File: src/rtl/tog_hs_rx_pkg.sv
// Shared definitions for the toggle-handshake link (receiver and transmitter).
// Holds the state encoding, default widths and the prime-window length helper.
package tog_hs_rx_pkg;

  localparam int DW_DEF          = 8;
  localparam int SYNC_STAGES_DEF = 2;
  localparam int CW_DEF          = 8;

  typedef enum logic [1:0] {
    ST_PRIME = 2'd0,
    ST_IDLE  = 2'd1,
    ST_HOLD  = 2'd2
  } state_t;

  // Cycles spent ignoring edges after reset so the sync chain and req_prev settle.
  function automatic int prime_len(input int stages);
    return stages + 1;
  endfunction

endpackage

File: src/rtl/tog_hs_rx_bit_sync.sv
// Single-bit multi-flop synchroniser; resets to 0.
// Used for req_tog here and for ack_tog on the transmit side.
module bit_sync #(
  parameter int STAGES = 2
) (
  input  logic clk,
  input  logic rst,
  input  logic d,
  output logic q
);

  logic [STAGES-1:0] s;

  always_ff @(posedge clk or negedge rst) begin
    if (!rst) begin
      s <= '0;
    end else begin
      s <= {s[STAGES-2:0], d};
    end
  end

  assign q = s[STAGES-1];

endmodule

File: src/rtl/tog_hs_rx.sv
// Receive side of a two-phase toggle link: detects req_tog flips, presents the
// word on a valid/ready port and returns one ack_tog flip per consumed word.
//
// state    | meaning
// ---------+------------------------------------------------------------
// ST_PRIME | after reset: let the sync chain settle, edges ignored
// ST_IDLE  | waiting for a req_tog flip
// ST_HOLD  | word presented on out_*, waiting for out_ready
module tog_hs_rx
  import tog_hs_rx_pkg::*;
#(
  parameter int DW          = DW_DEF,
  parameter int SYNC_STAGES = SYNC_STAGES_DEF,
  parameter int CW          = CW_DEF
) (
  input  logic          clk,
  input  logic          rst,
  input  logic          req_tog,
  input  logic [DW-1:0] req_data,
  output logic          ack_tog,
  output logic          out_valid,
  output logic [DW-1:0] out_data,
  input  logic          out_ready,
  output logic [CW-1:0] evt_count,
  output logic          err,
  input  logic          clr_err
);

  localparam int            PW         = $clog2(SYNC_STAGES + 2);
  localparam logic [PW-1:0] PRIME_LAST = PW'(prime_len(SYNC_STAGES) - 1);

  state_t        state;
  logic [PW-1:0] prime_cnt;
  logic          req_sync;
  logic          req_prev;
  logic          req_edge;

  bit_sync #(
    .STAGES(SYNC_STAGES)
  ) u_req_sync (
    .clk(clk),
    .rst(rst),
    .d  (req_tog),
    .q  (req_sync)
  );

  assign req_edge = req_sync ^ req_prev;

  always_ff @(posedge clk or negedge rst) begin
    if (!rst) begin
      state     <= ST_PRIME;
      prime_cnt <= '0;
      req_prev  <= 1'b0;
      ack_tog   <= 1'b0;
      out_valid <= 1'b0;
      out_data  <= '0;
      evt_count <= '0;
      err       <= 1'b0;
    end else begin
      req_prev <= req_sync;
      if (clr_err) begin
        err <= 1'b0;
      end
      case (state)
        ST_PRIME: begin
          if (prime_cnt == PRIME_LAST) begin
            prime_cnt <= '0;
            state     <= ST_IDLE;
          end else begin
            prime_cnt <= prime_cnt + 1'b1;
          end
        end
        ST_IDLE: begin
          if (req_edge) begin
            out_data  <= req_data;
            out_valid <= 1'b1;
            state     <= ST_HOLD;
          end
        end
        ST_HOLD: begin
          // A flip while still holding is dropped; the sender broke the handshake.
          if (req_edge) begin
            err <= 1'b1;
          end
          if (out_ready) begin
            out_valid <= 1'b0;
            ack_tog   <= ~ack_tog;
            evt_count <= evt_count + 1'b1;
            state     <= ST_IDLE;
          end
        end
        default: begin
          state <= ST_PRIME;
        end
      endcase
    end
  end

endmodule

File: config.mk
export PLATFORM = ihp-sg13g2
export DESIGN_NAME = tog_hs_rx
export DESIGN_NICKNAME = d
export VERILOG_FILES = /design/src/rtl/tog_hs_rx_pkg.sv /design/src/rtl/tog_hs_rx_bit_sync.sv /design/src/rtl/tog_hs_rx.sv
export SDC_FILE = /design/constraint.sdc
export NUM_CORES = 1
export LEC_CHECK = 0
export BUFFER_PORTS_ARGS = -buffer_cell sg13g2_buf_2
export CAP_MARGIN = 40
export CORE_MARGIN = 20
export CORE_UTILIZATION = 45
export DETAILED_ROUTE_END_ITERATION = 16
export PLACE_DENSITY = 0.72
export SLEW_MARGIN = 20
export SYNTH_ARGS = -nofsm -noshare
export SYNTH_HDL_FRONTEND = slang
export SYNTH_SLANG_ARGS = --single-unit
File: constraint.sdc
create_clock -name clk -period 1.1 [get_ports clk]
set_input_delay 0.11 -clock clk [delete_from_list [all_inputs] [get_ports clk]]
set_output_delay 0.11 -clock clk [all_outputs]
set_load 0.005 [all_outputs]
# Word-level counts from Yosys, hierarchy flattened
# Cells that the tools add are included.
# Widths: inputs -> output; s select.
[totals] regBits=26 in_bits=13 elab_cells=36 output_inout_bits=19
[classes] n_reduce_logical=6 add_sub_neg=2 bitwise=2 eq_ne=6 n_mux=11
[ops] op="$add 8x1->8 const B" count=1
[ops] op="$mux 2" count=4
[ops] op="$ne 2x2->1 const B" count=3
[ops] op="$pmux 2 s3" count=1
[ops] op="$reduce_and 3->1" count=2
[ops] op="$mux 1" count=5
[ops] op="$eq 2x2->1 const B" count=2
[ops] op="$reduce_and 2->1" count=2
[ops] op="$add 2x1->2 const B" count=1
[ops] op="$eq 2x1->1 const B" count=1
[ops] op="$logic_not 2->1" count=1
[ops] op="$pmux 1 s2" count=1
[ops] op="$reduce_bool 2->1" count=1
[ops] op="$not 1->1" count=1
[ops] op="$xor 1x1->1" count=1

# Longest topological paths before layout
# Gate-level depths: netlist of the first run.
[logic_depth] word_depth=3 mapped_depth=4 ltp_nobuf=3

# Hierarchy
# Synthesis of the first run repeated with hierarchy kept, for this count alone.
[unflattened] hier_cells=79 hier_area_um2=1921.4
[by_module_without_submodules] module="tog_hs_rx" seq_area_each_um2=1175.7 area_each_um2=1823.5 instances=1 cells_each=77
[by_module_without_submodules] module="bit_sync" seq_area_each_um2=98.0 area_each_um2=98.0 instances=1 cells_each=2

# Least setup slack after synthesis of the first run
# No wires, ideal clock.
[synth_timing] path_type="register -> register" start="register evt_count[0]" end="register evt_count[7]" stages_incl_launch_ff=4 n_path_buf=0 synth_period_minus_slack_ns=0.817 required_time_ns=0.977 setup_time_ns=0.123 arrival_ns=0.694 slack_ns=0.283 cell_sequence="dfrbpq_1 nand3_1 nor4_2 xor2_1"
[synth_between] elab_chain_len=1
[synth_rtl] item="start: declaration" line="tog_hs_rx.sv:24" rtl="output logic [CW-1:0] evt_count,"
[synth_rtl] item="start signal: assignment" line="tog_hs_rx.sv:88" rtl="evt_count <= evt_count + 1'b1;"
[synth_rtl] item="$add 8x1->8" line="tog_hs_rx.sv:88"
# Every way passes these cells.
# A chain may end at the register's enable or synchronous reset.

# Final worst setup path of the first run
[layout_timing] start="register state[1]" end="register evt_count[4]"
[layout_between] elab_chain_len=2
[layout_rtl] item="start: declaration" line="tog_hs_rx.sv:32" rtl="state_t state;"
[layout_rtl] item="start signal: assignment" line="tog_hs_rx.sv:51" rtl="state <= ST_PRIME;"
[layout_rtl] item="start signal: assignment" line="tog_hs_rx.sv:68" rtl="state <= ST_IDLE;"
[layout_rtl] item="start signal: assignment" line="tog_hs_rx.sv:77" rtl="state <= ST_HOLD;"
[layout_rtl] item="$eq 2x2->1" line="tog_hs_rx.sv:64" rtl="case (state)"
[layout_rtl] item="$reduce_and 2->1 (no source line)"
# Every way passes these cells.

==> flow_metrics.tcl, run 1 <==
set metrics [dict create \
    clock_latency_ns 0.20 \
    gr-total-overflow 0 \
    grt_pass1_wl_um 4780 \
    reg2reg_to "evt_count[4]$_DFFE_PN0P_" \
    rsz0062_at_grt "no" \
    die_x_um 105 \
    grt_pass1_vias 758 \
    crit_required_ns 1.17 \
    ir_worst_vdd_uv 6390 \
    cts_tree "done" \
    gp_congestion 0.530 \
    maxSlewViolCount 0 \
    dr.pass1.iters 3 \
    cts_resized 0 \
    post-place-cells 115 \
    area_delta_synth_final_pct 19.8 \
    powerDensity_nw_per_um2 1230 \
    cp_cell_sequence "nand3b_1 -> buf_1 -> nor3_2 -> xor2_1" \
    drcViolationCount 0 \
    critical_path_class "register to register" \
    ff2ff_path_depth 4 \
    drt_iter0_drc 22 \
    drv_fanout 0 \
    fin_cells 123 \
    placed_area_um2 2230 \
    yosys_warnings 1 \
    cts_root_buf "buf_2" \
    core.rowCount 16 \
    setup-violations-final 0 \
    fin_crit_sh 0.907 \
    min_to "err$_DFF_PN0_" \
    finalPower_mw 2.84 \
    htreeDepth 2 \
    synth_area_um2 1930 \
    crit_family "simple AND/OR/NAND/NOR gates" \
    hpwlAfterDp_um 2530 \
    wl_per_cell_um 25.3 \
    grt_usage 0.0415 \
    cp.arrival_ns 1.07 \
    die_area_um2 11100 \
    cts.path.max_buffers 2 \
    grt_max_degree 9 \
    drive_above_1_share 0.325 \
    synthesis.nets 92 \
    synth-seq-cells 26 \
    fillers 211 \
    min_period_ns 0.997 \
    min_path_cells 3 \
    dr_total_vias 674 \
    final_antenna_net_count 0 \
    clkSinkCount 26 \
    antenna_found_initial 0 \
    synth_cells 79 \
    hp-class "primary input to register" \
    setup.worst_path.end_class "register" \
    max_cap_viol_count 0 \
    antennaDiodeCount 0 \
    port_buffers 31 \
    avgSynthCellArea_um2 24.4 \
    cts_made_buffers 5 \
    leakage_nw 112 \
    fin_skew_ns 0.00759 \
    fin_area_um2 2310 \
    slowest_stage "dfrbpq_1" \
    min-delay-start "clr_err" \
    critPathMaxFanout 6 \
    nWellTaps 0 \
    seq_area_frac_synth 0.662 \
    start_kind "register" \
    synthDistinctLibCells 18 \
    fin_nets 136 \
    path_clk_slew_ns 0.08 \
    r2r_setup_slack_ns 0.10 \
    max_freq_ghz 1.00 \
    hold_viol 0 \
    drt-total-wl_um 3120 \
    fp.coreArea_um2 3920 \
    start_util 0.491 \
    num_io_pins 32 \
    die_h_um 105 \
    hold-worst-slack_ns 0.0925 \
    status "finished clean" \
    startpoint "state[1]$_DFFE_PN0P_" \
    slowest_delay_ns 0.25 \
    setup_tns_ns 0 \
    reg2reg_from "state[1]$_DFFE_PN0P_" \
    tightest_slew_ns 0.270 \
    relSlewSlack 0.892 \
    cp.buffers_inverters 1 \
    vias_per_cell 5.48 \
]
-- report_power, final --
group / switching [mW] / internal (mW)
sequential: 0.154 / 1.74
combinational: 0.264 / 0.395
clock: 0.185 / 0.0970
-- cell families (layout without fill, tap and decap cells) --
family | count (synthesis) | in the layout | share of synthesized area
compound gates | 3 | 3 | 0.0160
xor+xnor | 11 | 11 | 0.0829
buf+inv | 7 | 51 | 0.0264
flops | 26 | 26 | 0.662
mux | 10 | 10 | 0.0943
simple gates | 22 | 22 | 0.119
-- final cells by class --
cell class	instances	area, µm²	area share
inverter	5	27.2	0.0118
clock buffer	5	45.4	0.0197
multi-input combinational	46	601	0.260
timing repair buffer	39	348	0.151
sequential	26	1270	0.552
clock inverter	2	10.9	0.00472
-- routing by layer --
metal | routed length (µm) | up-vias | GRT usage
Metal1 | - | 368 | -
Metal2 | 1820 | 304 | 0.109
Metal3 | 1290 | 2 | 0.0631
Metal4 | 5 | 0 | 0
Metal5 | 0 | - | 0
-- synth_stat cells (all sizes together) --
| cell | number | area (µm²) |
|---|---|---|
| buf | 2 | 23.6 |
| inv | 5 | 27.2 |
| xor2 | 5 | 72.6 |
| nor4 | 2 | 43.5 |
| or2 | 2 | 18.1 |
| nand2b | 3 | 27.2 |
| mux2 | 10 | 181 |
| nor3 | 5 | 59.9 |
| nand3b | 1 | 12.7 |
| nand3 | 1 | 9.07 |
| xnor2 | 6 | 87.1 |
| a21o | 1 | 12.7 |
| dfrbpq | 26 | 1270 |
| o21ai | 2 | 18.1 |
| nor2 | 3 | 21.8 |
| nand2 | 5 | 36.3 |
-- worst max-delay path by stage --
stage / to / cells after the start
floorplan: evt_count[7]$_DFFE_PN0P_ / 3
global placement: out_data[7]$_DFFE_PN0P_ / 4
detailed placement: out_data[7]$_DFFE_PN0P_ / 4
CTS: evt_count[4]$_DFFE_PN0P_ / 4
global route: out_data[7]$_DFFE_PN0P_ / 4
finish: evt_count[4]$_DFFE_PN0P_ / 4
-- sequential cells by signal (all words and copies together), names as in the netlist --
name,cells
ack_tog,1
evt_count,8
out_valid,1
out_data,8
prime_cnt,2
req_prev,1
state,2
err,1
u_req_sync.s,2
-- worst register-to-register path, stage by stage (launching register included) --
cell	delay [ns]
dfrbpq_1	0.25
nand3b_1	0.23
buf_1	0.16
nor3_2	0.09
xor2_1	0.14
-- timing repair --
action | in CTS | in global routing
setup buffers | 0 | 0
hold buffers | 1 | 0
setup endpoints to repair | 0 | 0
hold endpoints to repair | 1 | 0
-- cells in the final DEF (no fill, tap or decap) --
cell type	count
dlygate4sd3_1	1
mux2_1	10
nand3b_1	1
or2_1	2
nor2_1	3
o21ai_1	2
nand2b_1	3
nand2_1	5
buf_1	7
nor3_1	3
xor2_1	5
nand3_1	1
xnor2_1	6
nor4_2	2
a21o_1	1
dfrbpq_1	26
buf_2	36
inv_1	7
nor3_2	2
-- through the flow --
stage	setup slack, ns	util
final	0.103	0.588
after floorplan	0.283	-
after CTS	0.0908	0.588
after detailed placement	0.124	0.570
after global placement	0.134	0.570
after global routing	0.00624	0.588
Note: power is estimated with default switching activity, not from simulation.
==> run 2: changes to the inputs <==
--- a/config.mk
+++ b/config.mk
@@ -5,6 +5,7 @@
 export SDC_FILE = /design/constraint.sdc
 export NUM_CORES = 1
 export LEC_CHECK = 0
+export ABC_AREA = 1
 export BUFFER_PORTS_ARGS = -buffer_cell sg13g2_buf_2
 export CAP_MARGIN = 40
 export CORE_MARGIN = 20
==> flow_metrics.tcl, run 2 <==
set metrics [dict create \
    die_h_um 105 \
    fp.coreArea_um2 3890 \
    yosys_warnings 1 \
    max_freq_ghz 1.14 \
    combPwrFrac 0.237 \
    htreeDepth 2 \
    vias_per_cell 5.24 \
    cp_cell_sequence "nand2_2 -> nor2_2 -> nand4_1 -> xnor2_1" \
    route.metal4.wl_um 18 \
    rsz0062_at_grt "no" \
    clkPwrFrac 0.101 \
    synth_largest_area_cell "dfrbpq_1" \
    p_int_mw 2.22 \
    synth_mux_area_frac 0.0766 \
    hpwlAfterDp_um 2370 \
    p_sw_frac 0.218 \
    synth-seq-cells 26 \
    setup-violations-final 0 \
    tightest_slew_ns 0.218 \
    clkSinkCount 26 \
    slowest_delay_ns 0.23 \
    critical_path_class "register to register" \
    die_area_um2 11000 \
    slowest_stage "dfrbpq_1" \
    synth_compound_area_frac 0.0335 \
    min_path_cells 2 \
    cts_made_buffers 5 \
    fin_cells 127 \
    yosysTopAreaCellShare 0.672 \
    seq_area_frac_synth 0.672 \
    cts_root_buf "buf_2" \
    top_layer "Metal4" \
    metal2_length_um 1450 \
    dr.pass1.iters 3 \
    ff2ff_path_depth 4 \
    start_util 0.487 \
    p_seq_frac 0.662 \
    max_cap_viol_count 0 \
    synthXorXnorAreaFrac 0.0613 \
    gp_congestion 0.519 \
    port_buffers 31 \
    synthesis.nets 96 \
    synthSimpleGateAreaFrac 0.116 \
    synth_comb_area_leader "simple AND/OR/NAND/NOR gates" \
    grt_usage 0.0402 \
    grt_pass1_vias 743 \
    avgSynthCellArea_um2 22.8 \
    synthDistinctLibCells 20 \
    crit_required_ns 1.19 \
    area_delta_synth_final_pct 20.2 \
    antennaDiodeCount 0 \
    yosysMostFrequentCell "dfrbpq_1" \
    ir_worst_vdd_uv 12200 \
    fin_skew_ns 0.00358 \
    synth_common_cells "dfrbpq_1, inv_1, mux2_1" \
    final_antenna_net_count 0 \
    fin_crit_sh 0.801 \
    wl_per_cell_um 22.6 \
    cp.arrival_ns 0.97 \
    path_clk_slew_ns 0.07 \
    drcViolationCount 0 \
    r2r_setup_slack_ns 0.22 \
    setup.worst_path.end_class "register" \
    layout_commonest_cell "buf_2" \
    setup_tns_ns 0 \
    nWellTaps 0 \
    drive_above_1_share 0.339 \
    dr_total_vias 665 \
    die_x_um 105 \
    core.rowCount 16 \
    fin_ws_ns 0.219 \
    leakage_nw 115 \
    preCtsSetupSlack_ns 0.229 \
    drv_fanout 0 \
    synth_area_leaders "dfrbpq_1, mux2_1, xnor2_1, xor2_1, nand3_1" \
    drt-total-wl_um 2870 \
    min_period_ns 0.881 \
    powerDensity_nw_per_um2 1250 \
    hp-class "primary input to register" \
    power_switching_uw 622 \
    final_cell_mix "buf_2, dfrbpq_1, inv_1, mux2_1, buf_1" \
    start_kind "register" \
    cts_tree "done" \
    wl_metal3_um 1400 \
    critPathMaxFanout 8 \
    relSlewSlack 0.913 \
    finalPower_mw 2.85 \
    cts.path.max_buffers 2 \
    fin_nets 140 \
    synth_cells 83 \
    num_io_pins 32 \
    post-place-cells 119 \
    grt_pass1_wl_um 4560 \
    fillers 199 \
    status "finished clean" \
    antenna_found_initial 0 \
    largestRegisters "evt_count: 8 flops, out_data: 8 flops" \
    hold_viol 0 \
    gr-total-overflow 0 \
    drt_iter0_drc 35 \
    maxSlewViolCount 0 \
    synth_area_um2 1890 \
    grt_max_degree 9 \
    yosys_most_used_dff "dfrbpq_1" \
    clock_latency_ns 0.20 \
]
[run 2: changes by cell type after synthesis, sizes merged, moves of 3 or more]
| cell | delta |
|---|---|
| o21ai | +3 |
| nand3 | +4 |
| inv | +5 |
| nor3 | -3 |
[run 2: path summary, 6_finish.rpt]
kind / end / from
max in group asynchronous: err$_DFF_PN0_ / rst
min: err$_DFF_PN0_ / clr_err
max reg2reg: evt_count[7]$_DFFE_PN0P_ / state[1]$_DFFE_PN0P_
max: evt_count[7]$_DFFE_PN0P_ / state[1]$_DFFE_PN0P_
min in group asynchronous: evt_count[0]$_DFFE_PN0P_ / rst
min reg2reg: u_req_sync.s[1]$_DFF_PN0_ / u_req_sync.s[0]$_DFF_PN0_
[run 2: worst max-delay path: cells and delay by family (launching register included)]
kind | cells | cell delay (ns)
XOR/XNOR | 1 | 0.13
AND/OR/NAND/NOR | 3 | 0.42
flip-flops | 1 | 0.23
[run 2: metal layers]
layer / vias up / global-route usage
Metal1: 379 / -
Metal5: - / 0
Metal3: 4 / 0.0684
Metal4: 0 / 0
Metal2: 282 / 0.0958
[run 2: cell families (layout without fill, tap and decap cells)]
family,count (synthesis),in the layout
buffers and inverters,11,55
AND/OR/NAND/NOR,23,23
flip-flops,26,26
AO/OA/AOI/OAI,7,7
XOR/XNOR,8,8
multiplexers,8,8
[run 2: per-stage QoR]
stage,util,area (µm²),hold WS (ns)
2_1_floorplan,-,1890,0.142
3_3_place_gp,0.567,2200,0.186
3_5_place_dp,0.567,2200,0.186
4_1_cts,0.585,2280,0.0452
5_1_grt,0.585,2280,0.0165
6_report,0.585,2280,0.0478
[run 2: area by class of cell]
class | instances | area (µm²) | area share
repair buffers | 38 | 341 | 0.150
multi-input cells | 46 | 544 | 0.239
inverters | 10 | 61.7 | 0.0271
flip-flops and latches | 26 | 1270 | 0.559
clock inverters | 2 | 10.9 | 0.00478
clock buffers | 5 | 45.4 | 0.0199
[run 2: timing repair]
item	4_1_cts	5_1_grt
hold endpoints to repair	1	0
setup buffers	0	0
gates resized for setup	0	0
setup endpoints to repair	0	0
hold buffers	1	0
[run 2: power by group through the flow]
stage          Sequential (mW)  Combinational [mW]  Clock [mW]
2_1_floorplan             1.90               0.379           0
3_3_place_gp              1.91               0.670           0
3_5_place_dp              1.91               0.693           0
4_1_cts                   1.89               0.694       0.295
5_1_grt                   1.91               0.764       0.329
6_report                  1.88               0.675       0.286
==> run 3: changes to the inputs <==
--- a/config.mk
+++ b/config.mk
@@ -11,7 +11,7 @@
 export CORE_MARGIN = 20
 export CORE_UTILIZATION = 45
 export DETAILED_ROUTE_END_ITERATION = 16
-export PLACE_DENSITY = 0.72
+export PLACE_DENSITY = 0.75
 export SLEW_MARGIN = 20
 export SYNTH_ARGS = -nofsm -noshare
 export SYNTH_HDL_FRONTEND = slang
==> constraint.sdc (replaced) <==
create_clock -name clk -period 0.8 [get_ports clk]
set_input_delay 0.08 -clock clk [delete_from_list [all_inputs] [get_ports clk]]
set_output_delay 0.08 -clock clk [all_outputs]
set_load 0.005 [all_outputs]
==> flow_metrics.tcl, run 3 (synthesized netlist as in run 2, its figures left out) <==
set metrics [dict create \
    status "finished with violations" \
    violations "setup timing" \
    core.rowCount 16 \
    setup.worst_path.end_class "register" \
    hp-class "primary input to register" \
    final_cell_mix "buf_2, dfrbpq_1, buf_1, inv_1, mux2_1" \
    reg2reg_from "state[0]$_DFFE_PN0P_" \
    drcViolationCount 0 \
    antennaDiodeCount 0 \
    critPathMaxFanout 4 \
    fin_nets 158 \
    grt_pass1_wl_um 5260 \
    setup-violations-final 12 \
    drive_above_1_share 0.393 \
    wl_per_cell_um 22.5 \
    port_buffers 31 \
    min_period_ns 0.876 \
    metal2_length_um 1840 \
    hold_viol 0 \
    fillers 205 \
    gp_congestion 0.523 \
    grt_use_metal3 0.0677 \
    leakage_nw 105 \
    max_cap_viol_count 0 \
    die_area_um2 11000 \
    dr.pass1.iters 4 \
    final_antenna_net_count 0 \
    grt_max_degree 9 \
    gr-total-overflow 0 \
    htreeDepth 2 \
    hold-worst-slack_ns 0.0238 \
    r2r_setup_slack_ns -0.08 \
    vias_per_cell 5.20 \
    setup_tns_ns -0.661 \
    final-seq-area_um2 1280 \
    layout_commonest_cell "buf_2" \
    rsz0062_at_grt "yes" \
    tightest_slew_ns 0.181 \
    start_util 0.487 \
    grt_usage 0.0453 \
    reg2reg_to "out_data[4]$_DFFE_PN0P_" \
    drt-total-wl_um 3260 \
    endpoint "out_data[4]$_DFFE_PN0P_" \
    area_delta_synth_final_pct 28.9 \
    max_freq_ghz 1.14 \
    clock_latency_ns 0.21 \
    cts_root_buf "buf_2" \
    multi_input_area_um2 552 \
    startpoint "state[0]$_DFFE_PN0P_" \
    largestRegisters "evt_count: 8 flops, out_data: 8 flops" \
    fin_crit_sh 1.09 \
    die_h_um 105 \
    drt_iter0_drc 32 \
    grt_pass1_vias 832 \
    wl_metal3_um 1390 \
    fin_skew_ns 0.0107 \
    fin_cells 145 \
    maxSlewViolCount 0 \
    crit_required_ns 0.89 \
    cts_tree "done" \
    ir_worst_vdd_uv 10800 \
    post-place-cells 127 \
    ff2ff_path_depth 6 \
    start_kind "register" \
    drv_fanout 0 \
    critical_path_class "register to register" \
    relSlewSlack 0.928 \
    grt.metal2_usage 0.121 \
    fp.coreArea_um2 3890 \
    clkSinkCount 26 \
    cp.arrival_ns 0.97 \
    metal4_usage 0 \
    route.metal4.wl_um 34 \
    num_io_pins 32 \
    antenna_found_initial 0 \
    hpwlAfterDp_um 2650 \
    fin_ws_ns -0.0756 \
    grt-busiest-layer "Metal2" \
    cts_made_buffers 5 \
    die_x_um 105 \
    path_clk_slew_ns 0.08 \
    powerDensity_nw_per_um2 1680 \
    cts.path.max_buffers 2 \
    nWellTaps 0 \
    dr_total_vias 754 \
]
[run 3: cell types whose count changed in the layout (fill, tap and decap cells not counted), sizes merged]
| cell | change |
|---|---|
| buf | +18 |
[run 3: area by class of cell]
type,count,area share
sequential,26,0.526
clock inverter,2,0.00446
multi-input combinational,46,0.226
inverter,10,0.0260
clock buffer,5,0.0186
timing repair buffer,56,0.199
[run 3: what timing repair did]
action                                 4_1_cts  5_1_grt
hold buffers                                 1        0
endpoints found under the hold margin        1        0
cloned                                       0        0
setup endpoints to repair                   13       21
pin swaps                                    4        7
setup buffers                                7        5
resized for setup                            4        7
[run 3: worst max-delay path, stage by stage, from the launching register on]
cell      delay (ns)
dfrbpq_2        0.22
inv_4           0.03
buf_1           0.07
nor2_1          0.11
nand2_2         0.09
buf_2           0.11
mux2_1          0.14
[run 3: metrics by stage]
stage                     setup WS (ns)  utilization  power [mW]  instance area (µm²)
after floorplan                  0.0230            -        3.14                 1890
after global placement          0.00516        0.583        3.61                 2270
after detailed placement        -0.0540        0.583        3.65                 2270
after CTS                       -0.0713        0.618        4.10                 2410
after global routing             -0.131        0.628        4.35                 2440
final                           -0.0756        0.628        4.11                 2440
[run 3: how the worst min path moves through the flow]
stage	start	endpoint	slack (ns)	depth (start not counted)
2_1_floorplan	req_tog	u_req_sync.s[0]$_DFF_PN0_	0.11	0
3_3_place_gp	req_tog	u_req_sync.s[0]$_DFF_PN0_	0.17	1
3_5_place_dp	req_tog	u_req_sync.s[0]$_DFF_PN0_	0.17	1
4_1_cts	clr_err	err$_DFF_PN0_	0.02	2
5_1_grt	clr_err	err$_DFF_PN0_	0.005	2
6_report	clr_err	err$_DFF_PN0_	0.02	2
[run 3: report_power, final]
group          total [mW]  internal, mW  switching (mW)
sequential           2.61          2.43           0.178
combinational        1.11         0.625           0.485
clock               0.394         0.133           0.260
total                4.11          3.19           0.923
[run 3: routing by layer]
| layer | share of wire | up-vias |
|---|---|---|
| Metal1 | - | 415 |
| Metal4 | 0.010 | 0 |
| Metal5 | 0 | - |
| Metal2 | 0.56 | 333 |
| Metal3 | 0.43 | 6 |
